### config.mk
export PLATFORM = ihp-sg13g2
export DESIGN_NAME = wb_buffer
export DESIGN_NICKNAME = d
export VERILOG_FILES = /design/src/rtl/wb_buffer.sv
export SDC_FILE = /design/constraint.sdc
export NUM_CORES = 1
export LEC_CHECK = 0
export BUFFER_PORTS_ARGS = -buffer_cell sg13g2_buf_4
export CAP_MARGIN = 40
export CORE_ASPECT_RATIO = 0.9
export CORE_UTILIZATION = 25
export DETAILED_ROUTE_END_ITERATION = 8
export PLACE_DENSITY_LB_ADDON = 0.25
export SYNTH_ARGS = -nofsm -noshare
export SYNTH_HDL_FRONTEND = slang
export SYNTH_SLANG_ARGS = --single-unit
### constraint.sdc
create_clock -name clk -period 5.9 [get_ports clk]
set_clock_uncertainty 0.15 [all_clocks]
set_input_delay 0.295 -clock clk [delete_from_list [all_inputs] [get_ports clk]]
set_output_delay 0.295 -clock clk [all_outputs]
set_load 0.05 [all_outputs]
### src/rtl/wb_buffer.sv
// Write-back buffer: a circular FIFO of pending register-file writes drained one per cycle.
// Optional forwarding lookup is compiled in when WB_BUFFER_BYPASS_EN is defined.
module wb_buffer #(
  parameter int DATA_W = 24,
  parameter int ADDR_W = 4,
  parameter int DEPTH  = 4
) (
  input  logic              clk,
  input  logic              rst,
  input  logic              in_valid,
  output logic              in_ready,
  input  logic [ADDR_W-1:0] in_addr,
  input  logic [DATA_W-1:0] in_data,
  input  logic              hold,
  output logic [ADDR_W-1:0] write_address,
  output logic [DATA_W-1:0] write_data,
  output logic              write_enable,
  input  logic [ADDR_W-1:0] lk_addr,
  output logic              lk_hit,
  output logic [DATA_W-1:0] lk_data,
  output logic              empty
);

  localparam int PTR_W = (DEPTH > 1) ? $clog2(DEPTH) : 1;
  localparam int CNT_W = $clog2(DEPTH + 1);

  logic [PTR_W-1:0]  head_q, head_d;
  logic [PTR_W-1:0]  tail_q, tail_d;
  logic [CNT_W-1:0]  count_q, count_d;
  logic [ADDR_W-1:0] addr_mem_q [DEPTH];
  logic [ADDR_W-1:0] addr_mem_d [DEPTH];
  logic [DATA_W-1:0] data_mem_q [DEPTH];
  logic [DATA_W-1:0] data_mem_d [DEPTH];
  logic [ADDR_W-1:0] wa_q, wa_d;
  logic [DATA_W-1:0] wd_q, wd_d;
  logic              we_q, we_d;
  logic              push_s;
  logic              pop_s;

  // Readiness depends only on the registered occupancy, never on a same-cycle pop.
  assign in_ready      = (count_q < CNT_W'(DEPTH));
  assign empty         = (count_q == {CNT_W{1'b0}}) && !we_q;
  assign write_address = wa_q;
  assign write_data    = wd_q;
  assign write_enable  = we_q;

  // Writes to register 0 are accepted but dropped, so they never occupy a slot.
  always_comb begin
    push_s = in_valid && in_ready && (in_addr != {ADDR_W{1'b0}});
    pop_s  = (count_q != {CNT_W{1'b0}}) && !hold;
  end

  // Next-state for queue storage, pointers, occupancy and the output stage.
  always_comb begin
    head_d     = head_q;
    tail_d     = tail_q;
    count_d    = count_q;
    addr_mem_d = addr_mem_q;
    data_mem_d = data_mem_q;
    wa_d       = wa_q;
    wd_d       = wd_q;
    we_d       = 1'b0;

    if (push_s) begin
      addr_mem_d[tail_q] = in_addr;
      data_mem_d[tail_q] = in_data;
      tail_d             = tail_q + PTR_W'(1);
    end else begin
      tail_d = tail_q;
    end

    if (pop_s) begin
      wa_d   = addr_mem_q[head_q];
      wd_d   = data_mem_q[head_q];
      we_d   = 1'b1;
      head_d = head_q + PTR_W'(1);
    end else begin
      we_d = 1'b0;
    end

    case ({push_s, pop_s})
      2'b10:   count_d = count_q + CNT_W'(1);
      2'b01:   count_d = count_q - CNT_W'(1);
      default: count_d = count_q;
    endcase
  end

  // State registers; reset discards every pending entry and clears the write port.
  always_ff @(posedge clk or posedge rst) begin
    if (rst) begin
      head_q  <= {PTR_W{1'b0}};
      tail_q  <= {PTR_W{1'b0}};
      count_q <= {CNT_W{1'b0}};
      wa_q    <= {ADDR_W{1'b0}};
      wd_q    <= {DATA_W{1'b0}};
      we_q    <= 1'b0;
      for (int i = 0; i < DEPTH; i++) begin
        addr_mem_q[i] <= {ADDR_W{1'b0}};
        data_mem_q[i] <= {DATA_W{1'b0}};
      end
    end else begin
      head_q     <= head_d;
      tail_q     <= tail_d;
      count_q    <= count_d;
      wa_q       <= wa_d;
      wd_q       <= wd_d;
      we_q       <= we_d;
      addr_mem_q <= addr_mem_d;
      data_mem_q <= data_mem_d;
    end
  end

`ifdef WB_BUFFER_BYPASS_EN
  logic              lk_hit_s;
  logic [DATA_W-1:0] lk_data_s;

  // Newest queued entry wins, then the entry currently on the write port.
  always_comb begin
    lk_hit_s  = 1'b0;
    lk_data_s = {DATA_W{1'b0}};
    for (int i = 0; i < DEPTH; i++) begin
      if (!lk_hit_s && (CNT_W'(i) < count_q) &&
          (addr_mem_q[tail_q - PTR_W'(i + 1)] == lk_addr)) begin
        lk_hit_s  = 1'b1;
        lk_data_s = data_mem_q[tail_q - PTR_W'(i + 1)];
      end else begin
        lk_hit_s  = lk_hit_s;
      end
    end
    if (!lk_hit_s && we_q && (wa_q == lk_addr)) begin
      lk_hit_s  = 1'b1;
      lk_data_s = wd_q;
    end else begin
      lk_hit_s  = lk_hit_s;
    end
    if (lk_addr == {ADDR_W{1'b0}}) begin
      lk_hit_s  = 1'b0;
      lk_data_s = {DATA_W{1'b0}};
    end else begin
      lk_hit_s  = lk_hit_s;
    end
  end

  assign lk_hit  = lk_hit_s;
  assign lk_data = lk_data_s;
`else
  logic unused_lk_s;

  assign unused_lk_s = ^lk_addr;
  assign lk_hit      = 1'b0;
  assign lk_data     = {DATA_W{1'b0}};
`endif

endmodule

==> flow_metrics.env, run 1 <==
export IMPL_firstDrtPassIters=4
export IMPL_cp_start_kind="primary input"
export IMPL_ant_nets=0
export IMPL_core_um2=46800
export IMPL_drt_wl_total_um=21800
export IMPL_path_class="primary input to asynchronous set/reset pin"
export IMPL_synth_seq_cells=148
export IMPL_synthFlopType="dfrbpq_1"
export IMPL_fmax_mhz=459
export IMPL_rows=54
export IMPL_drv_slew=0
export IMPL_grt_max_degree=17
export IMPL_tightest_slew_ns=0.490
export IMPL_htreeDepth=5
export IMPL_yosys_warnings=1
export IMPL_synth_avg_cell_area_um2=29.7
export IMPL_final_cells=578
export IMPL_die_h_um=242
export IMPL_min_path_type="primary input to flop"
export IMPL_hold_buffers=30
export IMPL_synthTopCellsByArea="dfrbpq_1 (61%), mux2_1 (19%), mux4_1 (9.0%)"
export IMPL_min_period_ns=2.18
export IMPL_wl_metal3_um=9690
export IMPL_place_hpwl_um=15800
export IMPL_drv_cap=0
export IMPL_wl_metal2_um=12000
export IMPL_rsz0062_at_grt="no"
export IMPL_critPathArrivalTime_ns=2.21
export IMPL_grt_remaining_overflow=0
export IMPL_design_area_um2=14700
export IMPL_cts_buffers=49
export IMPL_seqPwrFrac_pct=48.6
export IMPL_tns_ns=0
export IMPL_hold_viol=0
export IMPL_place_congestion=0.488
export IMPL_drt_iter0_markers=90
export IMPL_n_antenna_cell=0
export IMPL_drv_fanout=1
export IMPL_end_kind="asynchronous set/reset pin"
export IMPL_cts_resized=0
export IMPL_cts_sinks=148
export IMPL_initial_core_util_pct=25.4
export IMPL_wl_per_cell_um=37.7
export IMPL_post_synth_top_area_cell="dfrbpq_1"
export IMPL_critPathRequiredTime_ns=5.93
export IMPL_power_switching_mw=1.05
export IMPL_port_buffers=62
export IMPL_num_vias=3620
export IMPL_num_nets_final=604
export IMPL_clk_pin_slew_ns=0.03
export IMPL_grt_pass1_wl_um=33600
export IMPL_antenna_found_initial=0
export IMPL_drcViolationCount=0
export IMPL_dp_cells=487
export IMPL_p_leak_nw=2130
export IMPL_die_w_um=265
export IMPL_ys_top_cells_by_count="dfrbpq_1 (148), mux2_1 (122), buf_1 (30), mux4_1 (28), mux2_2 (18)"
export IMPL_power_share_combinational_pct=26.3
export IMPL_tap_cell_count=0
export IMPL_cts_tree="built"
export IMPL_yosysSeqAreaShare_pct=60.9
export IMPL_synth_most_common_cell="dfrbpq_1"
export IMPL_fill_cells=2944
export IMPL_io_pins=92
export IMPL_root_buffer="buf_8"
export IMPL_fin_hold_ws_ns=0.100
export IMPL_p_int_mw=3.59
export IMPL_violations="fanout limit"
export IMPL_clk_path_buf_depth=3
export IMPL_drive_gt1_share_pct=23.4
export IMPL_dr_wl_metal4_um=102
export IMPL_synthCells=400
export IMPL_grt_usage_pct=4.67
export IMPL_finalCritPeriodShare_pct=36.9
export IMPL_switching_share_pct=22.6
export IMPL_power_frac_clock_pct=25.1
export IMPL_vias_per_cell=6.26
export IMPL_status="finished with violations"
export IMPL_syn2layout_area_growth_pct=23.9
export IMPL_grt_pass1_vias=4268
export IMPL_dpl_cell_area_um2=12700
export IMPL_vdd_drop_max_mv=1.78
export IMPL_cellPowerDensity_nw_per_um2=315
export IMPL_max_slew_margin_pct=80.5
export IMPL_cts_setup_buffers=0
export IMPL_synth_top_area_share_pct=60.9
export IMPL_syn_area_um2=11900
export IMPL_critPathMaxFanout=8
export IMPL_die_area_um2=64100
export IMPL_setup_viol=0
export IMPL_yosysUniqueCellTypes=29
export IMPL_insertion_delay_ns=0.37
[placed cells by master (no fill, tap or decap)]
master         instances
xor2_1                 1
buf_8                 33
a21o_1                 1
nor2b_2                1
nor2_1                 2
or2_1                  1
and2_1                 2
dfrbpq_1             148
xnor2_1                4
nand2_2                1
nand4_1                1
and4_2                 1
nor2_2                 2
nor2b_1                1
nand3_1                1
nand2_1                3
buf_16                16
tielo                 25
buf_4                 62
buf_1                 50
o21ai_1                2
mux2_1               122
a21oi_1                1
mux4_1                28
mux2_2                18
dlygate4sd3_1         30
or4_2                  1
nor3_1                 5
inv_1                 15
[critical path: stages]
cell	delay (ns)
dlygate4sd3_1	0.36
buf_4	0.08
inv_1	0.06
buf_1	0.20
buf_1	0.24
buf_1	0.23
buf_1	0.23
buf_1	0.25
buf_1	0.27
[power by group through the flow]
stage               Combinational [mW]  Clock [mW]  Sequential [mW]
detailed placement                1.22           0             2.27
finish                            1.22        1.16             2.26
global route                      1.31        1.23             2.31
global placement                  1.22           0             2.25
floorplan                        0.845           0             2.36
CTS                               1.24        1.18             2.27
[state kept, by name (all words and copies together) (netlist names)]
signal,flops
write_address,4
write_data,24
count_q,3
write_enable,1
head_q,2
addr_mem_q,16
tail_q,2
data_mem_q,96
[final timing paths]
path / startpoint / endpoint / slack (ns) / cells after the start
worst max-delay path: rst / data_mem_q[43]$_DFFE_PP0P_ / 3.72 / 9
worst min-delay path: in_valid / tail_q[0]$_DFFE_PP0P_ / 0.10 / 4
worst max register to register: count_q[2]$_DFFE_PP0P_ / data_mem_q[81]$_DFFE_PP0P_ / 3.92 / 6
worst min register to register: data_mem_q[40]$_DFFE_PP0P_ / data_mem_q[40]$_DFFE_PP0P_ / 0.16 / 1
max in group clk: in_addr[1] / data_mem_q[81]$_DFFE_PP0P_ / 3.75 / 8
min in group asynchronous: rst / write_data[9]$_DFFE_PP0P_ / 0.37 / 3
[routing by layer]
layer,part of all wire [%],vias up,GRT usage [%]
Metal5,0,-,0
Metal4,0.47,0,0
Metal3,45,11,7.72
Metal2,55,1693,11.3
Metal1,-,1916,-
[metrics by stage]
stage / setup slack, ns / total power [mW] / utilization, %
floorplan: 2.72 / 3.20 / -
global placement: 3.71 / 3.47 / 27.1
detailed placement: 3.69 / 3.50 / 27.1
CTS: 3.71 / 4.69 / 31.5
global route: 3.58 / 4.85 / 31.5
finish: 3.72 / 4.64 / 31.5
[final cells by class]
cell class / count / area, µm² / share of cell area, %
timing repair buffer: 142 / 1750 / 11.9
multi-input combinational: 199 / 3970 / 26.9
sequential: 148 / 7250 / 49.2
inverter: 3 / 16.3 / 0.111
clock inverter: 12 / 65.3 / 0.443
tie: 25 / 181 / 1.23
clock buffer: 49 / 1500 / 10.2
[cell families (layout without fill, tap and decap cells)]
logic type,after synthesis,count (layout),share of synthesized area [%]
multiplexers,168,168,30.6
AND/OR/NAND/NOR,22,22,1.81
buffers and inverters,52,206,5.66
other,1,25,0.0610
flip-flops,148,148,60.9
AO/OA/AOI/OAI,4,4,0.335
XOR/XNOR,5,5,0.610
Note: power is estimated with default switching activity, not from simulation.
==> run 2, diff against run 1 <==
==> constraint.sdc (replaced) <==
create_clock -name clk -period 1.8 [get_ports clk]
set_clock_uncertainty 0.15 [all_clocks]
set_input_delay 0.09 -clock clk [delete_from_list [all_inputs] [get_ports clk]]
set_output_delay 0.09 -clock clk [all_outputs]
set_load 0.05 [all_outputs]
==> flow_metrics.env, run 2 (same netlist as run 1, synthesis figures left out) <==
export IMPL_fill_cells=2939
export IMPL_grt_remaining_overflow=0
export IMPL_violations="fanout limit"
export IMPL_wl_metal3_um=10300
export IMPL_holdPathEnd="data_mem_q[0]$_DFFE_PP0P_"
export IMPL_drive_gt1_share_pct=27.2
export IMPL_multi_input_area_um2=3970
export IMPL_core_um2=46800
export IMPL_r2r_end="data_mem_q[63]$_DFFE_PP0P_"
export IMPL_critPathMaxFanout=8
export IMPL_initial_core_util_pct=25.4
export IMPL_htreeDepth=5
export IMPL_min_path_type="primary input to flop"
export IMPL_grt_pass1_wl_um=33600
export IMPL_pre_cts_ws_ns=0.234
export IMPL_drt_iter0_markers=105
export IMPL_dp_cells=496
export IMPL_path_class="flop to flop"
export IMPL_cts_sinks=148
export IMPL_drt_wl_total_um=22100
export IMPL_num_vias=3679
export IMPL_tightest_slew_ns=0.297
export IMPL_final_cell_mix="dfrbpq_1 (148), mux2_1 (122), buf_4 (63)"
export IMPL_critPathArrivalTime_ns=1.62
export IMPL_clk_pin_slew_ns=0.03
export IMPL_ant_nets=0
export IMPL_worst_slack_ns=0.271
export IMPL_fmax_mhz=654
export IMPL_end_kind="flop"
export IMPL_vdd_drop_max_mv=4.90
export IMPL_cts_resized=0
export IMPL_setup_viol=0
export IMPL_fin_hold_ws_ns=0.156
export IMPL_grt_usage_pct=4.71
export IMPL_num_nets_final=614
export IMPL_die_h_um=242
export IMPL_cts_tree="built"
export IMPL_cts_buffers=49
export IMPL_die_w_um=265
export IMPL_insertion_delay_ns=0.37
export IMPL_tns_ns=0
export IMPL_tap_cell_count=0
export IMPL_vias_per_cell=6.26
export IMPL_port_buffers=62
export IMPL_drcViolationCount=0
export IMPL_min_period_ns=1.53
export IMPL_wl_per_cell_um=37.6
export IMPL_place_hpwl_um=15900
export IMPL_rrSetupSlack_ns=0.27
export IMPL_p_leak_nw=2120
export IMPL_dr_wl_metal4_um=112
export IMPL_root_buffer="buf_8"
export IMPL_r2r_start="count_q[2]$_DFFE_PP0P_"
export IMPL_status="finished with violations"
export IMPL_final_common_cell="dfrbpq_1"
export IMPL_die_area_um2=64100
export IMPL_syn2layout_area_growth_pct=25.6
export IMPL_drv_slew=0
export IMPL_grt_max_degree=17
export IMPL_finalCritPeriodShare_pct=84.9
export IMPL_critPathRequiredTime_ns=1.90
export IMPL_max_slew_margin_pct=88.2
export IMPL_hold_viol=0
export IMPL_hold_start="in_data[0]"
export IMPL_grt_pass1_vias=4281
export IMPL_regMostFlops="data_mem_q"
export IMPL_largest_register_ffs=96
export IMPL_drv_fanout=1
export IMPL_wl_metal2_um=11600
export IMPL_seq_area_um2=7250
export IMPL_n_antenna_cell=0
export IMPL_antenna_found_initial=0
export IMPL_rr_worst_depth=5
export IMPL_rows=54
export IMPL_power_mw=15.3
export IMPL_final_util_pct=31.9
export IMPL_rsz0062_at_grt="no"
export IMPL_cellPowerDensity_nw_per_um2=1020
export IMPL_io_pins=92
export IMPL_firstDrtPassIters=4
export IMPL_clk_path_buf_depth=3
export IMPL_dpl_cell_area_um2=12900
export IMPL_cp_start_kind="flop"
export IMPL_design_area_um2=14900
export IMPL_min_delay_path_depth=3
export IMPL_final_cells=588
export IMPL_drv_cap=0
export IMPL_place_congestion=0.499
-- run 2: how the worst max path moves through the flow --
stage | slack, ns | end | start | cells after the start
floorplan | 0.06 | addr_mem_q[0]$_DFFE_PP0P_ | rst | 1
global placement | 0.27 | data_mem_q[63]$_DFFE_PP0P_ | count_q[2]$_DFFE_PP0P_ | 5
detailed placement | 0.23 | data_mem_q[63]$_DFFE_PP0P_ | count_q[2]$_DFFE_PP0P_ | 5
CTS | 0.24 | data_mem_q[63]$_DFFE_PP0P_ | count_q[2]$_DFFE_PP0P_ | 5
global route | 0.14 | data_mem_q[43]$_DFFE_PP0P_ | count_q[2]$_DFFE_PP0P_ | 6
finish | 0.27 | data_mem_q[63]$_DFFE_PP0P_ | count_q[2]$_DFFE_PP0P_ | 5
-- run 2: report_power, final --
part           total, mW  switching (mW)  internal (mW)
Sequential          7.39           0.622           6.77
Combinational       4.09            1.67           2.42
Clock               3.83            1.17           2.65
-- run 2: per-layer routing --
| metal | part of all wire, % | GRT usage [%] | vias up |
|---|---|---|---|
| Metal5 | 0 | 0 | - |
| Metal4 | 0.51 | 0 | 0 |
| Metal3 | 47 | 8.23 | 18 |
| Metal2 | 53 | 10.8 | 1732 |
| Metal1 | - | - | 1929 |
-- run 2: area by class of cell --
class | count | area share [%]
Sequential cell | 148 | 48.5
Multi-Input combinational cell | 199 | 26.6
Timing Repair Buffer | 152 | 13.1
Clock buffer | 49 | 10.1
Tie cell | 25 | 1.21
Clock inverter | 12 | 0.437
Inverter | 3 | 0.121
-- run 2: critical path, cell delays in order, from the launching register on --
cell	delay, ns
dfrbpq_1	0.21
nor2b_2	0.12
nand3_1	0.20
nor2_2	0.29
buf_4	0.24
mux2_2	0.20
-- run 2: timing repair --
item	4_1_cts	5_1_grt
setup buffers	0	0
hold buffers	31	0
hold endpoints to repair	125	0
